==> config.mk <==
export PLATFORM = asap7
export DESIGN_NAME = buzzer_scheduler
export DESIGN_NICKNAME = d
export VERILOG_FILES = /design/src/rtl/buzzer_scheduler.sv
export SDC_FILE = /design/constraint.sdc
export NUM_CORES = 1
export LEC_CHECK = 0
export ABC_AREA = 1
export ABC_CLOCK_PERIOD_IN_PS = 370
export BUFFER_PORTS_ARGS = -buffer_cell BUFx2_ASAP7_75t_R
export CORE_ASPECT_RATIO = 1.2
export CORE_MARGIN = 1
export CORE_UTILIZATION = 50
export CORNER = BC
export DETAILED_ROUTE_END_ITERATION = 8
export PLACE_DENSITY = 0.82
export RECOVER_POWER = 50
export SKIP_CTS_REPAIR_TIMING = 1
export SLEW_MARGIN = 20
export SYNTH_ARGS = -nofsm -noshare
export SYNTH_HDL_FRONTEND = slang
export SYNTH_SLANG_ARGS = --single-unit
==> constraint.sdc <==
# times in ps, capacitances in fF
create_clock -name clk -period 370 [get_ports clk]
set_input_delay 74 -clock clk [delete_from_list [all_inputs] [get_ports clk]]
set_output_delay 74 -clock clk [all_outputs]
set_load 2 [all_outputs]
==> src/rtl/buzzer_scheduler.sv <==
// buzzer_scheduler
// Arbitrates one physical buzzer between a countdown timer and an alarm.
// The alarm has priority and preempts a ringing timer. The timer resumes
// once the alarm is silenced or snoozed. Each ring stops by itself after
// TIMEOUT_SEC cycles. The alarm can be snoozed up to MAX_SNOOZE times per
// alarm event. One clock cycle is one second.
//
// Ports
//   clk         : 1 Hz system clock, rising edge
//   reset       : synchronous active-high reset
//   timer_req   : timer expiry level; only its rising edge starts a ring
//   alarm_req   : alarm match level; only its rising edge starts a ring
//   stop_btn    : one-cycle pulse, silences the active source / cancels snooze
//   snooze_btn  : one-cycle pulse, snoozes a ringing alarm
//   buzzer      : buzzer drive (steady for timer, 1 s on / 1 s off for alarm)
//   active_src  : 00 none, 01 timer, 10 alarm
//   snoozing    : high while a snooze countdown is running
//   snooze_left : remaining snooze cycles
module buzzer_scheduler #(
  parameter int SNOOZE_SEC  = 300,
  parameter int TIMEOUT_SEC = 60,
  parameter int MAX_SNOOZE  = 3
) (
  input  logic       clk,
  input  logic       reset,
  input  logic       timer_req,
  input  logic       alarm_req,
  input  logic       stop_btn,
  input  logic       snooze_btn,
  output logic       buzzer,
  output logic [1:0] active_src,
  output logic       snoozing,
  output logic [8:0] snooze_left
);

  // State codes double as the active_src encoding.
  typedef enum logic [1:0] {
    IDLE       = 2'b00,
    RING_TIMER = 2'b01,
    RING_ALARM = 2'b10
  } state_e;

  localparam logic [5:0] RING_LAST   = 6'(TIMEOUT_SEC - 1);
  localparam logic [8:0] SNOOZE_LOAD = 9'(SNOOZE_SEC);
  localparam logic [1:0] SNOOZE_MAX  = 2'(MAX_SNOOZE);

  state_e     state_q, state_d;
  logic       timer_req_q, alarm_req_q;
  logic       init_q;
  logic       timer_pend_q, timer_pend_d;
  logic       alarm_pend_q, alarm_pend_d;
  logic [5:0] ring_cnt_q, ring_cnt_d;
  logic [8:0] snooze_left_q, snooze_left_d;
  logic [1:0] snooze_cnt_q, snooze_cnt_d;
  logic       buzzer_q, buzzer_d;
  logic       snoozing_q;
  logic [1:0] active_src_q;
  logic       timer_rise_s, alarm_rise_s, ring_end_s, ring_stop_s;

  // Next-state computation for pending flags, snooze bookkeeping and ring timing.
  always_comb begin
    // init_q masks the first cycle after reset, so a request level that is
    // still high when reset releases does not look like a fresh edge.
    timer_rise_s  = timer_req & ~timer_req_q & ~init_q;
    alarm_rise_s  = alarm_req & ~alarm_req_q & ~init_q;
    ring_end_s    = (state_q != IDLE) && (ring_cnt_q == RING_LAST);
    ring_stop_s   = 1'b0;
    timer_pend_d  = timer_pend_q | timer_rise_s;
    alarm_pend_d  = alarm_pend_q;
    snooze_left_d = snooze_left_q;
    snooze_cnt_d  = snooze_cnt_q;

    // Snooze countdown. Expiry re-arms the alarm but keeps the snooze count.
    if (snooze_left_q != 9'd0) begin
      snooze_left_d = snooze_left_q - 9'd1;
      if (snooze_left_q == 9'd1) begin
        alarm_pend_d = 1'b1;
      end else begin
        alarm_pend_d = alarm_pend_q;
      end
    end else begin
      snooze_left_d = 9'd0;
    end

    // A fresh alarm starts a new event and discards any running snooze.
    // OR-ing into the flag means a coincident expiry cannot double it.
    if (alarm_rise_s) begin
      alarm_pend_d = 1'b1;
      if (snooze_left_q != 9'd0) begin
        snooze_left_d = 9'd0;
        snooze_cnt_d  = 2'd0;
      end else begin
        snooze_cnt_d  = snooze_cnt_q;
      end
    end else begin
      ring_stop_s = 1'b0;
    end

    // Buttons and the auto-stop act on the source that is ringing now.
    // stop_btn is tested first, so it wins over snooze_btn.
    case (state_q)
      RING_TIMER: begin
        if (stop_btn || ring_end_s) begin
          timer_pend_d = 1'b0;
          ring_stop_s  = 1'b1;
        end else begin
          ring_stop_s  = 1'b0;
        end
      end
      RING_ALARM: begin
        if (stop_btn || ring_end_s || (snooze_btn && (snooze_cnt_q >= SNOOZE_MAX))) begin
          alarm_pend_d = 1'b0;
          snooze_cnt_d = 2'd0;
          ring_stop_s  = 1'b1;
        end else if (snooze_btn) begin
          alarm_pend_d  = 1'b0;
          snooze_left_d = SNOOZE_LOAD;
          snooze_cnt_d  = snooze_cnt_q + 2'd1;
          ring_stop_s   = 1'b1;
        end else begin
          ring_stop_s   = 1'b0;
        end
      end
      IDLE: begin
        if (stop_btn && (snooze_left_q != 9'd0)) begin
          snooze_left_d = 9'd0;
          snooze_cnt_d  = 2'd0;
        end else begin
          ring_stop_s   = 1'b0;
        end
      end
      default: begin
        ring_stop_s = 1'b0;
      end
    endcase

    if (alarm_pend_d) begin
      state_d = RING_ALARM;
    end else if (timer_pend_d) begin
      state_d = RING_TIMER;
    end else begin
      state_d = IDLE;
    end

    // Every ring, including a resumed one, starts counting from zero.
    if ((state_d != state_q) || ring_stop_s) begin
      ring_cnt_d = 6'd0;
    end else if (state_q != IDLE) begin
      ring_cnt_d = ring_cnt_q + 6'd1;
    end else begin
      ring_cnt_d = 6'd0;
    end

    // The alarm pattern starts with an on-second because ring_cnt starts even.
    buzzer_d = (state_d == RING_TIMER) ||
               ((state_d == RING_ALARM) && !ring_cnt_d[0]);
  end

  // State, request history and registered outputs.
  always_ff @(posedge clk) begin
    if (reset) begin
      state_q       <= IDLE;
      timer_req_q   <= 1'b0;
      alarm_req_q   <= 1'b0;
      init_q        <= 1'b1;
      timer_pend_q  <= 1'b0;
      alarm_pend_q  <= 1'b0;
      ring_cnt_q    <= 6'd0;
      snooze_left_q <= 9'd0;
      snooze_cnt_q  <= 2'd0;
      buzzer_q      <= 1'b0;
      snoozing_q    <= 1'b0;
      active_src_q  <= 2'b00;
    end else begin
      state_q       <= state_d;
      timer_req_q   <= timer_req;
      alarm_req_q   <= alarm_req;
      init_q        <= 1'b0;
      timer_pend_q  <= timer_pend_d;
      alarm_pend_q  <= alarm_pend_d;
      ring_cnt_q    <= ring_cnt_d;
      snooze_left_q <= snooze_left_d;
      snooze_cnt_q  <= snooze_cnt_d;
      buzzer_q      <= buzzer_d;
      snoozing_q    <= (snooze_left_d != 9'd0);
      active_src_q  <= state_d;
    end
  end

  assign buzzer      = buzzer_q;
  assign active_src  = active_src_q;
  assign snoozing    = snoozing_q;
  assign snooze_left = snooze_left_q;

endmodule

==> asap7_excerpts/config.mk <==
# Some lines of asap7/config.mk
# The design's config.mk overrides what is set with ?=.
export DONT_USE_CELLS          = *x1p*_ASAP7* *xp*_ASAP7*
export DONT_USE_CELLS          += SDF* ICG*
export IO_PLACER_H             ?= M4
export IO_PLACER_V             ?= M5
export MIN_ROUTING_LAYER       ?= M2
export MIN_CLK_ROUTING_LAYER   ?= M4
export MAX_ROUTING_LAYER       ?= M7
==> asap7_excerpts/tech.lef <==
# Some lines of asap7/lef/asap7_tech_1x_201209.lef
LAYER M2
  TYPE ROUTING ;
  DIRECTION HORIZONTAL ;
  WIDTH 0.018 ;
  PITCH 0.045 0.036 ;
END M2
LAYER M3
  TYPE ROUTING ;
  DIRECTION VERTICAL ;
  PITCH 0.036 ;
  WIDTH 0.018 ;
END M3
LAYER M4
  TYPE ROUTING ;
  DIRECTION HORIZONTAL ;
  PITCH 0.048 ;
  WIDTH 0.024 ;
END M4
LAYER M5
  TYPE ROUTING ;
  DIRECTION VERTICAL ;
  PITCH 0.048 ;
  WIDTH 0.024 ;
END M5
LAYER M6
  TYPE ROUTING ;
  DIRECTION HORIZONTAL ;
  PITCH 0.064 ;
  WIDTH 0.032 ;
END M6
LAYER M7
  TYPE ROUTING ;
  DIRECTION VERTICAL ;
  PITCH 0.064 ;
  WIDTH 0.032 ;
  TYPE ROUTING ;
  DIRECTION VERTICAL ;
END M7
# Some lines of asap7/lef/asap7sc7p5t_28_R_1x_220121a.lef
SITE asap7sc7p5t
  CLASS CORE ;
  SIZE 0.054 BY 0.270 ;
END asap7sc7p5t
==> asap7_excerpts/setRC.tcl <==
# Some lines of asap7/setRC.tcl
# kohm/um and fF/um, for estimates until the routed wires are extracted.
set_layer_rc -layer M2 -resistance 4.62311E-02 -capacitance 1.84542E-01
set_layer_rc -layer M3 -resistance 3.63251E-02 -capacitance 1.53955E-01
set_layer_rc -layer M4 -resistance 2.03083E-02 -capacitance 1.89434E-01
set_layer_rc -layer M5 -resistance 1.93005E-02 -capacitance 1.71593E-01
set_layer_rc -layer M6 -resistance 1.18619E-02 -capacitance 1.76146E-01
set_layer_rc -layer M7 -resistance 1.25311E-02 -capacitance 1.47030E-01
set_wire_rc -signal -resistance 3.23151E-02 -capacitance 1.73323E-01
set_wire_rc -clock -resistance 5.13971E-02 -capacitance 1.44549E-01
==> asap7_excerpts/cells.lib <==
/* Parts of the Liberty data used for synthesis and timing (excerpt, values as in the source). It
   holds, for a selection of cell families, the type with the most total area after synthesis of run
   1. It also covers part of the worst setup path after synthesis of run 1. Delay tables are given
   for some arcs of that path, cut to the rows and columns near its slews and loads. All files have
   the units and conditions of the first. Other cells, attributes and tables are omitted. */
/* asap7/lib/NLDM/asap7sc7p5t_AO_RVT_FF_nldm_211120.lib.gz */
library (asap7sc7p5t_AO_RVT_FF_nldm_211120) {
  delay_model : table_lookup;
  capacitive_load_unit (1,ff);
  leakage_power_unit : "1pW";
  time_unit : "1ps";
  voltage_unit : "1V";
  nom_temperature : 0;
  nom_voltage : 0.77;
  operating_conditions (PVT_0P77V_0C) {
    process : 1;
    temperature : 0;
    voltage : 0.77;
  }
  lu_table_template (delay_template_7x7_x1) {
    variable_1 : input_net_transition;
    variable_2 : total_output_net_capacitance;
  }
  cell (AOI21x1_ASAP7_75t_R) {
    area : 0.11664;
    leakage_power () {
      value : 80.7926;
    }
    pin (Y) {
      direction : output;
      function : "(!A1 * !B) + (!A2 * !B)";
      max_capacitance : 23.04;
      timing () {
        related_pin : "A2";
        timing_sense : negative_unate;
        timing_type : combinational;
        cell_fall (delay_template_7x7_x1) {
          index_1 ("20, 40");
          index_2 ("0.72, 1.44");
          values ( \
            "8.257, 10.0469", \
            "10.0276, 12.2812" \
          );
        }
      }
    }
    pin (A1) {
      direction : input;
      capacitance : 1.23979;
      rise_capacitance : 1.22328;
      fall_capacitance : 1.23979;
    }
    pin (A2) {
      direction : input;
      capacitance : 1.08977;
      rise_capacitance : 1.08884;
      fall_capacitance : 1.08977;
    }
    pin (B) {
      direction : input;
      capacitance : 1.24162;
      rise_capacitance : 1.24162;
      fall_capacitance : 1.23913;
    }
  }
}
/* asap7/lib/NLDM/asap7sc7p5t_INVBUF_RVT_FF_nldm_220122.lib.gz */
library (asap7sc7p5t_INVBUF_RVT_FF_nldm_211120) {
  lu_table_template (delay_template_7x7_x1) {
    variable_1 : input_net_transition;
    variable_2 : total_output_net_capacitance;
  }
  cell (INVx1_ASAP7_75t_R) {
    area : 0.04374;
    leakage_power () {
      value : 32.6162;
    }
    pin (Y) {
      direction : output;
      function : "!A";
      max_capacitance : 46.08;
      timing () {
        related_pin : "A";
        timing_sense : negative_unate;
        timing_type : combinational;
        cell_fall (delay_template_7x7_x1) {
          index_1 ("10, 20, 40");
          index_2 ("1.44, 2.88");
          values ( \
            "7.93671, 11.3697", \
            "10.1602, 14.3589", \
            "13.0167, 18.6943" \
          );
        }
      }
    }
    pin (A) {
      direction : input;
      capacitance : 0.683716;
      rise_capacitance : 0.683678;
      fall_capacitance : 0.683716;
    }
  }
}
/* asap7/lib/NLDM/asap7sc7p5t_OA_RVT_FF_nldm_211120.lib.gz */
library (asap7sc7p5t_OA_RVT_FF_nldm_211120) {
  lu_table_template (delay_template_7x7_x1) {
    variable_1 : input_net_transition;
    variable_2 : total_output_net_capacitance;
  }
  cell (OAI21x1_ASAP7_75t_R) {
    area : 0.11664;
    pin (Y) {
      direction : output;
      function : "(!A1 * !A2) + (!B)";
      max_capacitance : 46.08;
      timing () {
        related_pin : "A1";
        timing_sense : negative_unate;
        timing_type : combinational;
        cell_rise (delay_template_7x7_x1) {
          index_1 ("5, 10, 20, 40");
          index_2 ("5.76, 11.52");
          values ( \
            "20.5936, 35.1885", \
            "22.0504, 36.7651", \
            "25.3339, 39.8842", \
            "31.831, 46.4458" \
          );
        }
      }
    }
    pin (A1) {
      direction : input;
      capacitance : 1.23921;
      rise_capacitance : 1.23921;
      fall_capacitance : 1.22492;
    }
    pin (A2) {
      direction : input;
      capacitance : 1.07892;
      rise_capacitance : 1.07761;
      fall_capacitance : 1.07892;
    }
    pin (B) {
      direction : input;
      capacitance : 1.37889;
      rise_capacitance : 1.37827;
      fall_capacitance : 1.37889;
    }
  }
}
/* asap7/lib/NLDM/asap7sc7p5t_SIMPLE_RVT_FF_nldm_211120.lib.gz */
library (asap7sc7p5t_SIMPLE_RVT_FF_nldm_250407) {
  lu_table_template (delay_template_7x7) {
    variable_1 : input_net_transition;
    variable_2 : total_output_net_capacitance;
  }
  cell (NAND2x1_ASAP7_75t_R) {
    area : 0.08748;
    cell_leakage_power : 73.0228;
    leakage_power () {
      value : 73.0228;
    }
    pin (Y) {
      direction : output;
      function : "(!A) + (!B)";
      max_capacitance : 46.08;
    }
    pin (A) {
      direction : input;
      capacitance : 1.07898;
      rise_capacitance : 1.07898;
      fall_capacitance : 1.04531;
    }
    pin (B) {
      direction : input;
      capacitance : 1.08055;
      rise_capacitance : 1.07894;
      fall_capacitance : 1.08055;
    }
  }
  cell (NAND3x1_ASAP7_75t_R) {
    area : 0.16038;
    pin (Y) {
      direction : output;
      function : "(!A) + (!B) + (!C)";
      max_capacitance : 46.08;
      timing () {
        related_pin : "C";
        timing_sense : negative_unate;
        timing_type : combinational;
        cell_rise (delay_template_7x7) {
          index_1 ("5, 10, 20");
          index_2 ("2.88, 5.76");
          values ( \
            "16.903, 24.6576", \
            "18.5541, 26.3416", \
            "21.9882, 29.7872" \
          );
        }
      }
    }
    pin (A) {
      direction : input;
      capacitance : 1.42068;
      rise_capacitance : 1.41627;
      fall_capacitance : 1.42068;
    }
    pin (B) {
      direction : input;
      capacitance : 1.38196;
      rise_capacitance : 1.38196;
      fall_capacitance : 1.33708;
    }
    pin (C) {
      direction : input;
      capacitance : 1.33341;
      rise_capacitance : 1.33341;
      fall_capacitance : 1.28371;
    }
  }
  cell (NOR2x1_ASAP7_75t_R) {
    area : 0.08748;
    cell_leakage_power : 45.8729;
    leakage_power () {
      value : 45.8729;
    }
    pin (Y) {
      direction : output;
      function : "(!A * !B)";
      max_capacitance : 46.08;
    }
    pin (A) {
      direction : input;
      capacitance : 1.08944;
      rise_capacitance : 1.05275;
      fall_capacitance : 1.08944;
    }
    pin (B) {
      direction : input;
      capacitance : 1.10419;
      rise_capacitance : 1.10419;
      fall_capacitance : 1.10223;
    }
  }
  cell (NOR3x1_ASAP7_75t_R) {
    area : 0.16038;
    pin (Y) {
      direction : output;
      function : "(!A * !B * !C)";
      max_capacitance : 46.08;
      timing () {
        related_pin : "A";
        timing_sense : negative_unate;
        timing_type : combinational;
        cell_fall (delay_template_7x7) {
          index_1 ("40, 80, 160");
          index_2 ("0.72, 1.44, 2.88");
          values ( \
            "12.5634, 15.8204, 21.1635", \
            "16.1523, 20.3551, 27.2455", \
            "21.3003, 26.7882, 35.8164" \
          );
        }
      }
    }
    pin (A) {
      direction : input;
      capacitance : 1.43523;
      rise_capacitance : 1.43523;
      fall_capacitance : 1.43052;
    }
    pin (B) {
      direction : input;
      capacitance : 1.39649;
      rise_capacitance : 1.34722;
      fall_capacitance : 1.39649;
    }
    pin (C) {
      direction : input;
      capacitance : 1.3572;
      rise_capacitance : 1.30257;
      fall_capacitance : 1.3572;
    }
  }
}
/* asap7/lib/NLDM/asap7sc7p5t_SEQ_RVT_FF_nldm_220123.lib */
library (asap7sc7p5t_SEQ_RVT_FF_nldm_220123) {
  cell (DFFHQNx1_ASAP7_75t_R) {
    area : 0.2916;
    leakage_power () {
      value : 150.698;
    }
    pin (QN) {
      direction : output;
      function : "IQN";
      max_capacitance : 46.08;
    }
    pin (CLK) {
      direction : input;
      capacitance : 0.52201;
      rise_capacitance : 0.517449;
      fall_capacitance : 0.52201;
    }
    pin (D) {
      direction : input;
      capacitance : 0.62135;
      rise_capacitance : 0.62135;
      fall_capacitance : 0.619256;
    }
    ff (IQN,IQNN) {
      clocked_on : "CLK";
      next_state : "!D";
    }
  }
}
After elaboration in Yosys (flattened, before gate mapping)
Index checks and enable logic that the tools add are counted.

Eq/ne operators: 7. Reduce and logical (&&, ||, !) cells: 14. $mul: 0. Div/mod/pow operators: 0. Muxes and demuxes: 30. Bitwise operators: 9. $lt $le $gt $ge: 1. Shift-type cells: 0. Add/sub/neg operators: 3.

Operators with widths (count): 9-bit 2-to-1 mux (6); 9-bit case mux with 2 select lines (1); 9-bit nonzero test (2); 1-bit 2-to-1 mux (15); 2-bit 2-to-1 mux (6); 9-bit by 1-bit equality test with 1-bit output (second input constant) (1); 9-bit by 1-bit subtractor with 9-bit output (second input constant) (1); 6-bit by 1-bit adder with 6-bit output (second input constant) (1); 6-bit equality test (second input constant) (1); 1-bit AND (4); 2-bit by 1-bit equality test with 1-bit output (second input constant) (2); 2-bit equality test (second input constant) (2); 1-bit logical AND (4); 1-bit logical OR (4); 1-bit inverter (4); 2-bit case mux with 2 select lines (1); 3-bit OR reduction (1); 2-bit by 1-bit adder with 2-bit output (second input constant) (1); 2-bit greater-or-equal comparator (second input constant) (1); 2-bit zero test (1); 2-bit inequality test (1); 1-bit case mux with 2 select lines (1); 2-bit nonzero test (1); 1-bit zero test (1); 1-bit OR (1).

Latch bits: 0. Bits of input ports: 6. Memories kept: 0. Flip-flop bits (word level): 26. Output and inout bits: 13. Bits in writable memories: 0. Bits in read-only memories: 0.

Depth between registers and ports, before layout
Gate-level depths: netlist of run 1.

Depth after elaboration: 14. Mapped depth: 10.

Worst setup path after synthesis of run 1
OpenSTA, ideal clock, no wires.

Path kind: input to register. Start point: input port alarm_req. End point: register ring_cnt_q[1]. Buffers on the path: 0. Slack: 160.9 ps. Stages on the path: 8. Required time: 357.8 ps. Arrival: 197.0 ps. Cell sequence: NAND3x1 NAND2x1 AOI21x1 INVx1 NAND2x1 AOI21x1 OAI21x1 NOR3x1.

Longest elaborated chain between the ends: 10.

Ends and longest elaborated chain: start: declaration (line 27) `input logic alarm_req,`; 1-bit AND (*) (2 in a row) (line 65) `alarm_rise_s = alarm_req & ~alarm_req_q & ~init_q;`; 1-bit 2-to-1 mux (*) (line 87) `if (alarm_rise_s) begin`; 1-bit 2-to-1 mux (line 115) `end else if (snooze_btn) begin`; 1-bit 2-to-1 mux (line 111) `if (stop_btn || ring_end_s || (snooze_btn && (snooze_cnt_q >= SNOOZE_MAX))) begin`; 1-bit 2-to-1 mux (*) (line 101) `case (state_q)`; 2-bit 2-to-1 mux (*) (line 137) `if (alarm_pend_d) begin`; 2-bit inequality test (*) (line 146) `if ((state_d != state_q) || ring_stop_s) begin`; 1-bit logical OR (*) (line 146); 3-bit OR reduction (no source line) (*); end signal: assignment (line 181) `ring_cnt_q <= ring_cnt_d;`; end: declaration (line 52) `logic [5:0] ring_cnt_q, ring_cnt_d;`.

Every way passes the cells marked *; elsewhere a longest branch is shown, timed or not. A chain may end at the register's enable or synchronous reset.

Worst setup path after layout of run 1
Start point: register snooze_left_q[0], in the netlist snooze_left[0]. End point: register snoozing_q, in the netlist snoozing.

Longest elaborated chain between the ends: 8. Elaborated cells on any way between the ends: 11.

Ends and longest elaborated chain: start: declaration (line 53) `logic [8:0] snooze_left_q, snooze_left_d;`; start signal: assignment (line 182) `snooze_left_q <= snooze_left_d;`; 9-bit by 1-bit subtractor with 9-bit output or 9-bit nonzero test (tied branches); 9-bit 2-to-1 mux (line 74) `if (snooze_left_q != 9'd0) begin`; 9-bit 2-to-1 mux (line 89) `if (snooze_left_q != 9'd0) begin`; 9-bit 2-to-1 mux (line 87); 9-bit 2-to-1 mux (line 115); 9-bit 2-to-1 mux (line 111); 9-bit case mux with 2 select lines (*) (line 101); 9-bit nonzero test (*) (line 185) `snoozing_q <= (snooze_left_d != 9'd0);`; end signal: assignment (line 185); end: declaration (line 56) `logic snoozing_q;`.

Marks and branches as above.

The excerpt's cells in the synthesized netlist of run 1
Instances and area: DFFHQNx1 (count 25, area 7.290 um^2); AOI21x1 (count 17, area 1.983 um^2); NAND2x1 (count 19, area 1.662 um^2); NOR2x1 (count 17, area 1.487 um^2); INVx1 (count 31, area 1.356 um^2); NOR3x1 (count 8, area 1.283 um^2); OAI21x1 (count 10, area 1.166 um^2); NAND3x1 (count 3, area 0.481 um^2); types not in the excerpt (18) (count 47, area 5.497 um^2); total (count 177, area 22.205 um^2).

Slew, load and delay along the worst setup path after synthesis of run 1
OpenSTA, ideal clock, no wires.

Path kind: input to register. Arrival at the input port: 74.0 ps.

Arc by arc: NAND3x1 (pins C -> Y, edges fall -> rise, input transition 0.0 ps, output load 4.16 fF, arc delay 18.7 ps); NAND2x1 (pins B -> Y, edges rise -> fall, input transition 34.6 ps, output load 1.24 fF, arc delay 10.8 ps); AOI21x1 (pins B -> Y, edges fall -> rise, input transition 14.3 ps, output load 1.92 fF, arc delay 13.5 ps); INVx1 (pins A -> Y, edges rise -> fall, input transition 18.0 ps, output load 2.14 fF, arc delay 11.7 ps); NAND2x1 (pins A -> Y, edges fall -> rise, input transition 14.6 ps, output load 3.28 fF, arc delay 18.0 ps); AOI21x1 (pins A2 -> Y, edges rise -> fall, input transition 25.5 ps, output load 1.22 fF, arc delay 10.1 ps); OAI21x1 (pins A1 -> Y, edges fall -> rise, input transition 15.7 ps, output load 7.18 fF, arc delay 27.5 ps); NOR3x1 (pins A -> Y, edges rise -> fall, input transition 47.1 ps, output load 0.62 fF, arc delay 12.7 ps).

Arrival: 197.0 ps. Required time: 357.8 ps. Slack: 160.9 ps.

==> results of run 1 <==
==> cell usage in the layout (no fill, tap or decap) <==
cell type  count
OAI21x1       10
OA211x2        3
AND4x1         2
BUFx24         1
XNOR2x2        1
NOR2x1        18
DFFHQNx1      25
INVx4          1
BUFx2         21
AND3x1         3
INVx2          1
NOR3x1         8
INVx3          3
AND2x2         5
NAND2x2        4
NOR3x2         1
NAND3x1        3
AOI21x1       17
NOR2x2         1
OA21x2         4
OR2x2          1
AO21x1         4
XOR2x2         7
INVx1         31
AND2x4         1
NAND2x1       20
==> how the worst max path moves through the flow <==
| stage | from | end | cells after the start |
|---|---|---|---|
| after floorplan | alarm_req | ring_cnt_q[1] | 8 |
| after global placement | alarm_req | ring_cnt_q[1] | 9 |
| after detailed placement | alarm_req | ring_cnt_q[3] | 9 |
| after CTS | active_src[0] | snoozing | 9 |
| after global routing | snooze_left[0] | snoozing | 9 |
| final | snooze_left[0] | snoozing | 9 |
==> metal layers <==
| metal | global-route usage | wire length (um) |
|---|---|---|
| M7 | 0 | 0 |
| M4 | 0.0147 | 17 |
| M2 | 0.117 | 129 |
| M6 | 0 | 0 |
| M5 | 0.0241 | 13 |
| M3 | 0.111 | 148 |
==> kinds of logic (layout without fill, tap and decap cells) <==
kind of cell,after synthesis,count (layout)
AO/OA/AOI/OAI,38,38
buffers and inverters,39,58
flip-flops,25,25
XOR/XNOR,8,8
AND/OR/NAND/NOR,67,67
==> power groups by stage <==
stage               clock network (W)  registers, W  logic [W]
finish                      0.0000801      0.000150   0.000258
global route                0.0000829      0.000152   0.000270
CTS                         0.0000812      0.000151   0.000264
detailed placement                  0      0.000155   0.000263
global placement                    0      0.000154   0.000263
floorplan                           0      0.000151   0.000237
==> registers in the layout, indices dropped and copies added (netlist names) <==
signal / flops
snoozing: 1
ring_cnt_q: 6
timer_pend_q: 1
snooze_left: 9
alarm_pend_q: 1
buzzer: 1
active_src: 1
init_q: 1
snooze_cnt_q: 2
timer_req_q: 1
alarm_req_q: 1
==> worst register-to-register path, stage delays in order, from the launching register on <==
cell and delay, ps:
DFFHQNx1 56, NAND2x2 20, NOR2x1 22, NAND2x1 34
OAI21x1 17, AOI21x1 27, NAND2x2 23, OAI21x1 15
NOR2x1 12, AOI21x1 9
==> final cells by class <==
cell class	count	area, sq um
tap	52	1.52
inverter	36	1.72
multi-input combinational	113	12.8
fill	229	17.2
clock buffer	4	0.656
timing repair buffer	18	1.31
sequential	25	7.29
==> cell usage after synthesis (all sizes together) <==
library cell,count
DFFHQN,25
OA211,3
AOI21,17
OR2,1
AND3,3
NOR2,19
XNOR2,1
AO21,4
NAND2,24
OAI21,10
XOR2,7
NAND3,3
AND4,2
BUF,3
INV,36
NOR3,9
OA21,4
AND2,6
==> through the flow <==
| step | power [W] | setup WS, ps | cells | utilization |
|---|---|---|---|---|
| floorplan | 0.000388 | 161 | 177 | - |
| global placement | 0.000418 | 141 | 244 | 0.583 |
| detailed placement | 0.000418 | 138 | 244 | 0.583 |
| CTS | 0.000496 | 141 | 248 | 0.598 |
| global route | 0.000504 | 116 | 248 | 0.595 |
| finish | 0.000489 | 124 | 248 | 0.595 |
==> out/results.txt, run 1 <==
Cell area after synthesis: 22.2 sq um
Outcome: complete, no violations
Design Area, Final: 25.3 sq um
RSZ-0062 raised after global routing: false
Depth of the most critical reg-to-reg path: 9
Final period util: 0.665
IO Pins: 19
Simple-Gate Fraction of Synth Area: 0.332
Final hold violations: 0
DIE AREA: 75.2 sq um
Adder-Cell Fraction of Synth Area: 0
First-pass GRT wire length: 547 um
Vias in the first global route: 1376
Root Buffer Master: BUFx2
F_max: 4060 MHz
HP Class: in2reg
Hold path depth: 2
Crit path time final: 246 ps
WL final: 308 um
Final setup violation count: 0
Chip Height: 9.30 um
Pin count of the biggest net entering global routing: 16
CORE AREA: 42.5 sq um
Combinational group share of total power: 0.528
NetSw: 0.000210 W
Crit path cell chain: NAND2x2 > NOR2x1 > NAND2x1 > OAI21x1 > AOI21x1 > NAND2x2 > OAI21x1 > NOR2x1 > AOI21x1
Drt wl/cell: 1.24 um
Sequential share of power: 0.308
Post-synthesis register bit count: 25
Number of H-tree levels: 1
Number of clock sinks: 25
Synthesized area per cell: 0.125 sq um
Number of library cell types mapped by synthesis: 26
Rows: 26
Syn_nets: 183
XOR/XNOR share of the synthesized area: 0.0578
Top cells by area, synth: DFFHQNx1 33%, AOI21x1 8.9%, NAND2x1 7.5%
Share of layout cells above drive strength 1: 0.281
Crit-path max FO: 6
Worst Max-Slew Pin Slew: 60.5 ps
Worst Hold Launch: timer_req
Maximum VDD drop: 3310 uV
Top delay family on crit path: simple AND/OR/NAND/NOR gates
DP HPWL: 259 um
Via density: 5.50
Hold Slack: 46.1 ps
Internal cell power: 0.000278 W
Total number of vias: 1365
Slew headroom: 0.811
Number of detailed-route iterations in the first pass: 2
Reg2Reg Setup Slack: 124 ps
Max-cap violations: 0
Initial Util: 0.523
Min-Delay Endpoint: timer_req_q
CP Data Required Time: 397 ps
CP arrival: 273 ps
Residual DRC: 0
GPL Wtd Cong: 0.513
Cells after synthesis: 177
CTS tree: done
Worst-skew pair later-pin latency: 38 ps
Dpl cell area: 24.7 sq um
Slew Limit Fails: 0
Biggest area consumer among synthesized cells: DFFHQNx1
Post-synth top area share: 0.328
Total GRT Usage: 0.0549
Critical Path End Type: flip-flop
Clock transition at path regs: 33 ps
Clock share of power: 0.164
# diodes: 0
# port buffers: 18
DRT iter0 DRCs: 36
Antenna viol nets, final: 0
Layout Nets: 203
YS warnings: 1
Post-synthesis sequential area ratio: 0.328
CP Launch Type: flip-flop
Gr ovfl total: 0
Die W: 8.08 um
CP peak stage delay: 56 ps
Pwr dens: 19300 mW/mm^2
TNS Setup: 0 ps
Synthesis-to-layout area growth: 13.9%
Reg2reg start: snooze_left[0]
Largest family of logic cells by synthesized area: simple AND/OR/NAND/NOR gates
Buffers & Inverters on Critical Path: 0
Post-synthesis compound-gate area fraction: 0.192
TritonCTS buffer count: 3
Switching share of power: 0.430
Maximum clock insertion buffer count: 2
Leakage Power: 14.6 nW
Critical path type: reg2reg
R2r endpoint: snoozing
Slowest-stage cell, CP: DFFHQNx1
Clock Skews: 3.77 ps
Note: power is estimated with default switching activity, not from simulation.
==> run 2, diff against run 1 <==
- ABC_CLOCK_PERIOD_IN_PS: 370 -> 247
- clock period: 370 -> 247 ps (I/O delays scaled with it)
==> run 2 against run 1 <==
  * Register-to-register slack got worse by 110 ps
  * First-iteration DRC count fell by 81%
  * Non-clock buffer count rose by 2
  * Clock skew rose by 0.45 ps
  * Clock power rose by 52%
  * Flip-flop and latch count did not move
  * Setup slack got worse by 110 ps
  * Count of clock-buffer cells in the layout did not move
  * Combinational power rose by 53%
  * Cell count rose by 0.81%
  * Critical endpoint unchanged
  * Largest cell class unchanged
==> out/results.txt, run 2 (synthesized netlist as in run 1, its figures left out) <==
Outcome: complete, no violations
Total number of vias: 1364 (-0.073%)
Most frequent cells in the layout: 32 x INVx1, 25 x DFFHQNx1, 22 x BUFx2
NetSw: 0.000322 W (+53%)
F_max: 4350 MHz (+7.1%)
Drt wl/cell: 1.27 um (+2.4%)
Root Buffer Master: BUFx2
Area of the multi-input gates: 12.9 sq um (+0.91%)
Antenna viol nets, final: 0 (unchanged)
CP arrival: 257 ps (-15 ps)
Number of clock sinks: 25 (unchanged)
Clock Skews: 4.23 ps (+0.454 ps)
Number of detailed-route iterations in the first pass: 3 (+1)
Maximum clock insertion buffer count: 2 (unchanged)
Initial Util: 0.523 (unchanged)
HP Class: in2reg
Synthesis-to-layout area growth: 14.9%
# diodes: 0 (unchanged)
Via density: 5.46 (-0.87%)
Clock transition at path regs: 35 ps (+2 ps)
Leakage Power: 14.9 nW (+1.6%)
Vias in the first global route: 1321 (-4.0%)
Max-cap violations: 0 (unchanged)
FILL cells: 209 (-8.7%)
CORE AREA: 42.5 sq um (unchanged)
Crit path cell chain: INVx1 > NOR2x2 > INVx1 > NOR3x2 > INVx2 > NAND2x2 > OAI21x1 > NOR2x1 > AOI21x1
Most common cell on crit path: INVx1
RSZ-0062 raised after global routing: false
Commonest non-fill, non-tap cell in the layout: INVx1
Critical Path End Type: flip-flop
WL final: 318 um (+3.2%)
Rows: 26 (unchanged)
Layout Nets: 205 (+0.99%)
Switching share of power: 0.434 (+0.00338)
Internal cell power: 0.000420 W (+51%)
Pwr dens: 29100 mW/mm^2 (+50%)
TritonCTS buffer count: 3 (unchanged)
Top delay family on crit path: buffers and inverters
Final Total Pwr: 0.000741 W (+52%)
DIE AREA: 75.2 sq um (unchanged)
Sequential share of power: 0.303 (-0.005)
Share of layout cells above drive strength 1: 0.293 (+0.0123)
TNS Setup: 0 ps (unchanged)
Clock share of power: 0.165 (about the same)
CP Launch Type: flip-flop
Final period util: 0.931 (+0.265)
Gr ovfl total: 0 (unchanged)
GPL Wtd Cong: 0.518 (+0.99%)
Reg2Reg Setup Slack: 17 ps (-107 ps)
IO Pins: 19 (unchanged)
Total GRT Usage: 0.0560 (+0.00109)
Crit path time final: 230 ps (-16.2 ps)
Final setup violation count: 0 (unchanged)
Number of H-tree levels: 1 (unchanged)
Buffers & Inverters on Critical Path: 3 (+3)
Max FFs per register: 9 (unchanged)
Residual DRC: 0 (unchanged)
CTS tree: done
Crit-path max FO: 6 (unchanged)
DRT iter0 DRCs: 7 (-81%)
Worst-skew pair later-pin latency: 39 ps (about the same)
DP HPWL: 270 um (+4.2%)
CP peak stage delay: 59 ps (+4 ps)
Sequential cell area: 7.29 sq um (unchanged)
Maximum VDD drop: 5970 uV (+80%)
Die W: 8.08 um (unchanged)
Worst Max-Slew Pin Slew: 54.5 ps (-6.00 ps)
Chip Height: 9.30 um (unchanged)
First-pass GRT wire length: 552 um (+0.91%)
Slowest-stage cell, CP: DFFHQNx1
Pin count of the biggest net entering global routing: 16 (unchanged)
Combinational group share of total power: 0.533 (+0.005)
# port buffers: 18 (unchanged)
Util after Layout: 0.601 (+0.00550)
CP Data Required Time: 274 ps (-122 ps)
Slew headroom: 0.830 (+0.0187)
Slew Limit Fails: 0 (unchanged)
Critical path type: reg2reg
Final hold violations: 0 (unchanged)
==> run 2: final timing paths <==
path,start,end,cells past startpoint
setup / recovery,active_src[0],snoozing,9
hold / removal,timer_req,timer_req_q,2
setup reg to reg,active_src[0],snoozing,9
hold reg to reg,snooze_cnt_q[0],snooze_cnt_q[0],2
==> run 2: metrics by stage <==
stage                     cell area (sq um)  std cells  hold WS, ps  worst slack [ps]
after global routing                   25.5        250         20.1              9.27
after detailed placement               24.9        246         48.9              24.7
after global placement                 24.9        246         49.1              24.2
final                                  25.5        250         20.7              17.1
after floorplan                        22.2        177         40.2              38.6
after CTS                              25.6        250         20.5              22.9
==> run 2: cell type report <==
class	count	share of cell area
clock buffers	4	0.0257
inverters	36	0.0657
multi-input cells	113	0.506
flip-flops and latches	25	0.286
well taps	52	0.0594
repair buffers	20	0.0577
==> run 2: routing by layer <==
metal | part of all wire | global-route usage | routed length (um) | vias up
M1 | - | - | - | 592
M2 | 0.41 | 0.120 | 131 | 721
M3 | 0.52 | 0.119 | 164 | 39
M4 | 0.044 | 0.0141 | 14 | 12
M5 | 0.022 | 0.0172 | 7 | 0
M6 | 0 | 0 | 0 | 0
M7 | 0 | 0 | 0 | -
==> run 2: power by group through the flow <==
| stage | Combinational (W) | Sequential (W) | Clock, W |
|---|---|---|---|
| after floorplan | 0.000355 | 0.000227 | 0 |
| after global placement | 0.000396 | 0.000231 | 0 |
| after detailed placement | 0.000397 | 0.000231 | 0 |
| after CTS | 0.000399 | 0.000225 | 0.000123 |
| after global routing | 0.000414 | 0.000226 | 0.000126 |
| final | 0.000395 | 0.000224 | 0.000122 |
==> run 2: worst reg2reg max path, stage delays in order, from the launching register on <==
cell and delay (ps):
DFFHQNx1 59, INVx1 32, NOR2x2 22, INVx1 23, NOR3x2 16, INVx2 16
NAND2x2 17, OAI21x1 14, NOR2x1 11, AOI21x1 9
==> run 3, diff against run 2 <==
- ABC_AREA: 1 -> not set
- PLACE_DENSITY: 0.82 -> 0.83
==> run 3 against run 2 <==
  * Flip-flop and latch count is the same
  * Area after synthesis is 18% lower
  * Clock power down 25%
  * Count of clock-buffer cells in the layout stayed put
  * Routed wire length shrank 3.5%
  * Utilization is 0.36 points lower
  * Critical path type unchanged
  * Largest cell class unchanged
==> out/results.txt, run 3 <==
Clock Skews: 3.75 ps (-0.474 ps)
CP Data Required Time: 283 ps (+9 ps)
Max layer used: M5
Crit-path max FO: 6 (unchanged)
Critical path type: reg2reg
GPL Wtd Cong: 0.505 (-2.4%)
Syn_nets: 144 (-21%)
# diodes: 0 (unchanged)
WL final: 307 um (-3.5%)
Top cells by area, synth: DFFHQNx1 40%, AND3x1 6.7%, AND2x2 5.7%
CP Launch Type: flip-flop
Total number of vias: 1219 (-11%)
FILL cells: 174 (-17%)
Biggest area consumer among synthesized cells: DFFHQNx1
Total GRT Usage: 0.0611 (+0.00510)
Root Buffer Master: BUFx2
Gr ovfl total: 0 (unchanged)
Maximum VDD drop: 16100 uV (+170%)
Max FFs per register: 9 (unchanged)
DIE AREA: 64.9 sq um (-14%)
M4 Routed Length: 26 um (+86%)
Drt wl/cell: 1.49 um (+17%)
Number of H-tree levels: 1 (unchanged)
Crit path time final: 189 ps (-41.0 ps)
RSZ-0062 raised after global routing: false
TritonCTS buffer count: 3 (unchanged)
CTS tree: done
Hold Slack: 21.1 ps (+0.461 ps)
Vias in the first global route: 1207 (-8.6%)
Antenna viol nets, final: 0 (unchanged)
Final hold violations: 0 (unchanged)
TNS Setup: 0 ps (unchanged)
CP arrival: 225 ps (-32 ps)
Final setup violation count: 0 (unchanged)
Crit path cell chain: AND5x1 > NAND3x1 > AND4x1 > NOR2x1 > OA211x2
Pin count of the biggest net entering global routing: 15 (-1)
Number of clock sinks: 25 (unchanged)
Leakage Power: 13.1 nW (-12%)
Cells after synthesis: 138 (-22%)
M2 wire length: 107 um (-18%)
Post-synthesis sequential area ratio: 0.398 (+0.0701)
Most frequent cell after synthesis: DFFHQNx1
Rows: 24 (-7.7%)
Clock transition at path regs: 32 ps (-3 ps)
CORE AREA: 35.3 sq um (-17%)
Reg2Reg Setup Slack: 58 ps (+41 ps)
Post-synth top area share: 0.398 (+0.0701)
Die W: 7.52 um (-6.9%)
Chip Height: 8.63 um (-7.2%)
Slew Limit Fails: 0 (unchanged)
HP Class: in2reg
Worst Max-Slew Pin Slew: 46.2 ps (-8.29 ps)
F_max: 5290 MHz (+22%)
Most frequent cells in the layout: 25 x DFFHQNx1, 21 x BUFx2, 18 x INVx1
Via density: 5.92 (+8.5%)
# port buffers: 18 (unchanged)
Number of detailed-route iterations in the first pass: 3 (unchanged)
Most instantiated cells after synthesis: 25 x DFFHQNx1, 18 x INVx1, 14 x AND3x1
DP HPWL: 249 um (-7.8%)
Max-cap violations: 0 (unchanged)
Number of library cell types mapped by synthesis: 32 (+23%)
Final period util: 0.765 (-0.166)
Synthesis-to-layout area growth: 15.4%
Primary FF master, synth: DFFHQNx1
Slowest-stage cell, CP: DFFHQNx1
Slew headroom: 0.856 (+0.0259)
Maximum clock insertion buffer count: 2 (unchanged)
IO Pins: 19 (unchanged)
Cell area after synthesis: 18.3 sq um (-18%)
Share of layout cells above drive strength 1: 0.392 (+0.0995)
Commonest non-fill, non-tap cell in the layout: DFFHQNx1
M3 Wirelength: 160 um (-2.4%)
YS warnings: 1 (unchanged)
First-pass GRT wire length: 519 um (-6.0%)
Critical Path End Type: flip-flop
Asr flop ratio synth: 0 (unchanged)
DRT iter0 DRCs: 22 (+15)
Outcome: complete, no violations
Pwr dens: 37600 mW/mm^2 (+29%)
CP peak stage delay: 54 ps (-6 ps)
Residual DRC: 0 (unchanged)
Layout Nets: 165 (-20%)
Initial Util: 0.518 (-0.00526)
Worst-skew pair later-pin latency: 37 ps (about the same)
Synthesized area per cell: 0.133 sq um (+5.7%)
Post-synthesis register bit count: 25 (unchanged)
==> run 3: final cells by class <==
cell class,count,area (sq um),area share
Clock buffer,4,0.452,0.0214
Inverter,19,0.846,0.0401
Multi-Input combinational cell,91,9.72,0.461
Sequential cell,25,7.29,0.345
Tap cell,48,1.40,0.0663
Timing Repair Buffer,19,1.40,0.0663
==> run 3: final timing paths <==
| check | startpoint | endpoint | cells after the start |
|---|---|---|---|
| worst max-delay path | snooze_left[1] | snooze_cnt_q[1] | 5 |
| worst min-delay path | reset | init_q | 1 |
| worst max register to register | snooze_left[1] | snooze_cnt_q[1] | 5 |
| worst min register to register | ring_cnt_q[3] | ring_cnt_q[3] | 2 |
==> run 3: layer usage <==
metal | vias up | track usage
M2 | 638 | 0.115
M3 | 63 | 0.134
M4 | 12 | 0.0207
M7 | - | 0
M5 | 0 | 0.0246
M1 | 506 | -
M6 | 0 | 0
==> run 3: logic make-up (layout without fill, tap and decap cells) <==
group,Yosys count,count (layout),share of synthesized area
xor gates and xnor gates,7,7,0.0614
DFF,25,25,0.398
buffers and inverters,22,42,0.0606
and+or+nand+nor,62,62,0.335
AOI/OAI and AO/OA,22,22,0.145
==> run 3: where the power goes <==
group	leakage (nW)	switching (W)	internal, W
clock network	0.359	0.0000472	0.0000442
logic	8.72	0.000210	0.000240
registers	4.07	0.0000384	0.000214
total	13.1	0.000296	0.000498
==> run 3: critical path, delay by kind of cell, from the launching register on <==
family / cells / cell delay (ps)
simple gates: 4 / 101
flops: 1 / 54
compound gates: 1 / 31
==> run 3: metrics by stage <==
step	instance area [sq um]	worst slack, ps	cells	util	power, W
after floorplan	18.3	67.2	138	-	0.000651
after global placement	20.8	62.2	202	0.590	0.000709
after detailed placement	20.8	59.8	202	0.590	0.000715
after CTS	21.3	62.8	206	0.602	0.000805
after global routing	21.1	51.0	206	0.597	0.000820
final	21.1	58.1	206	0.597	0.000794
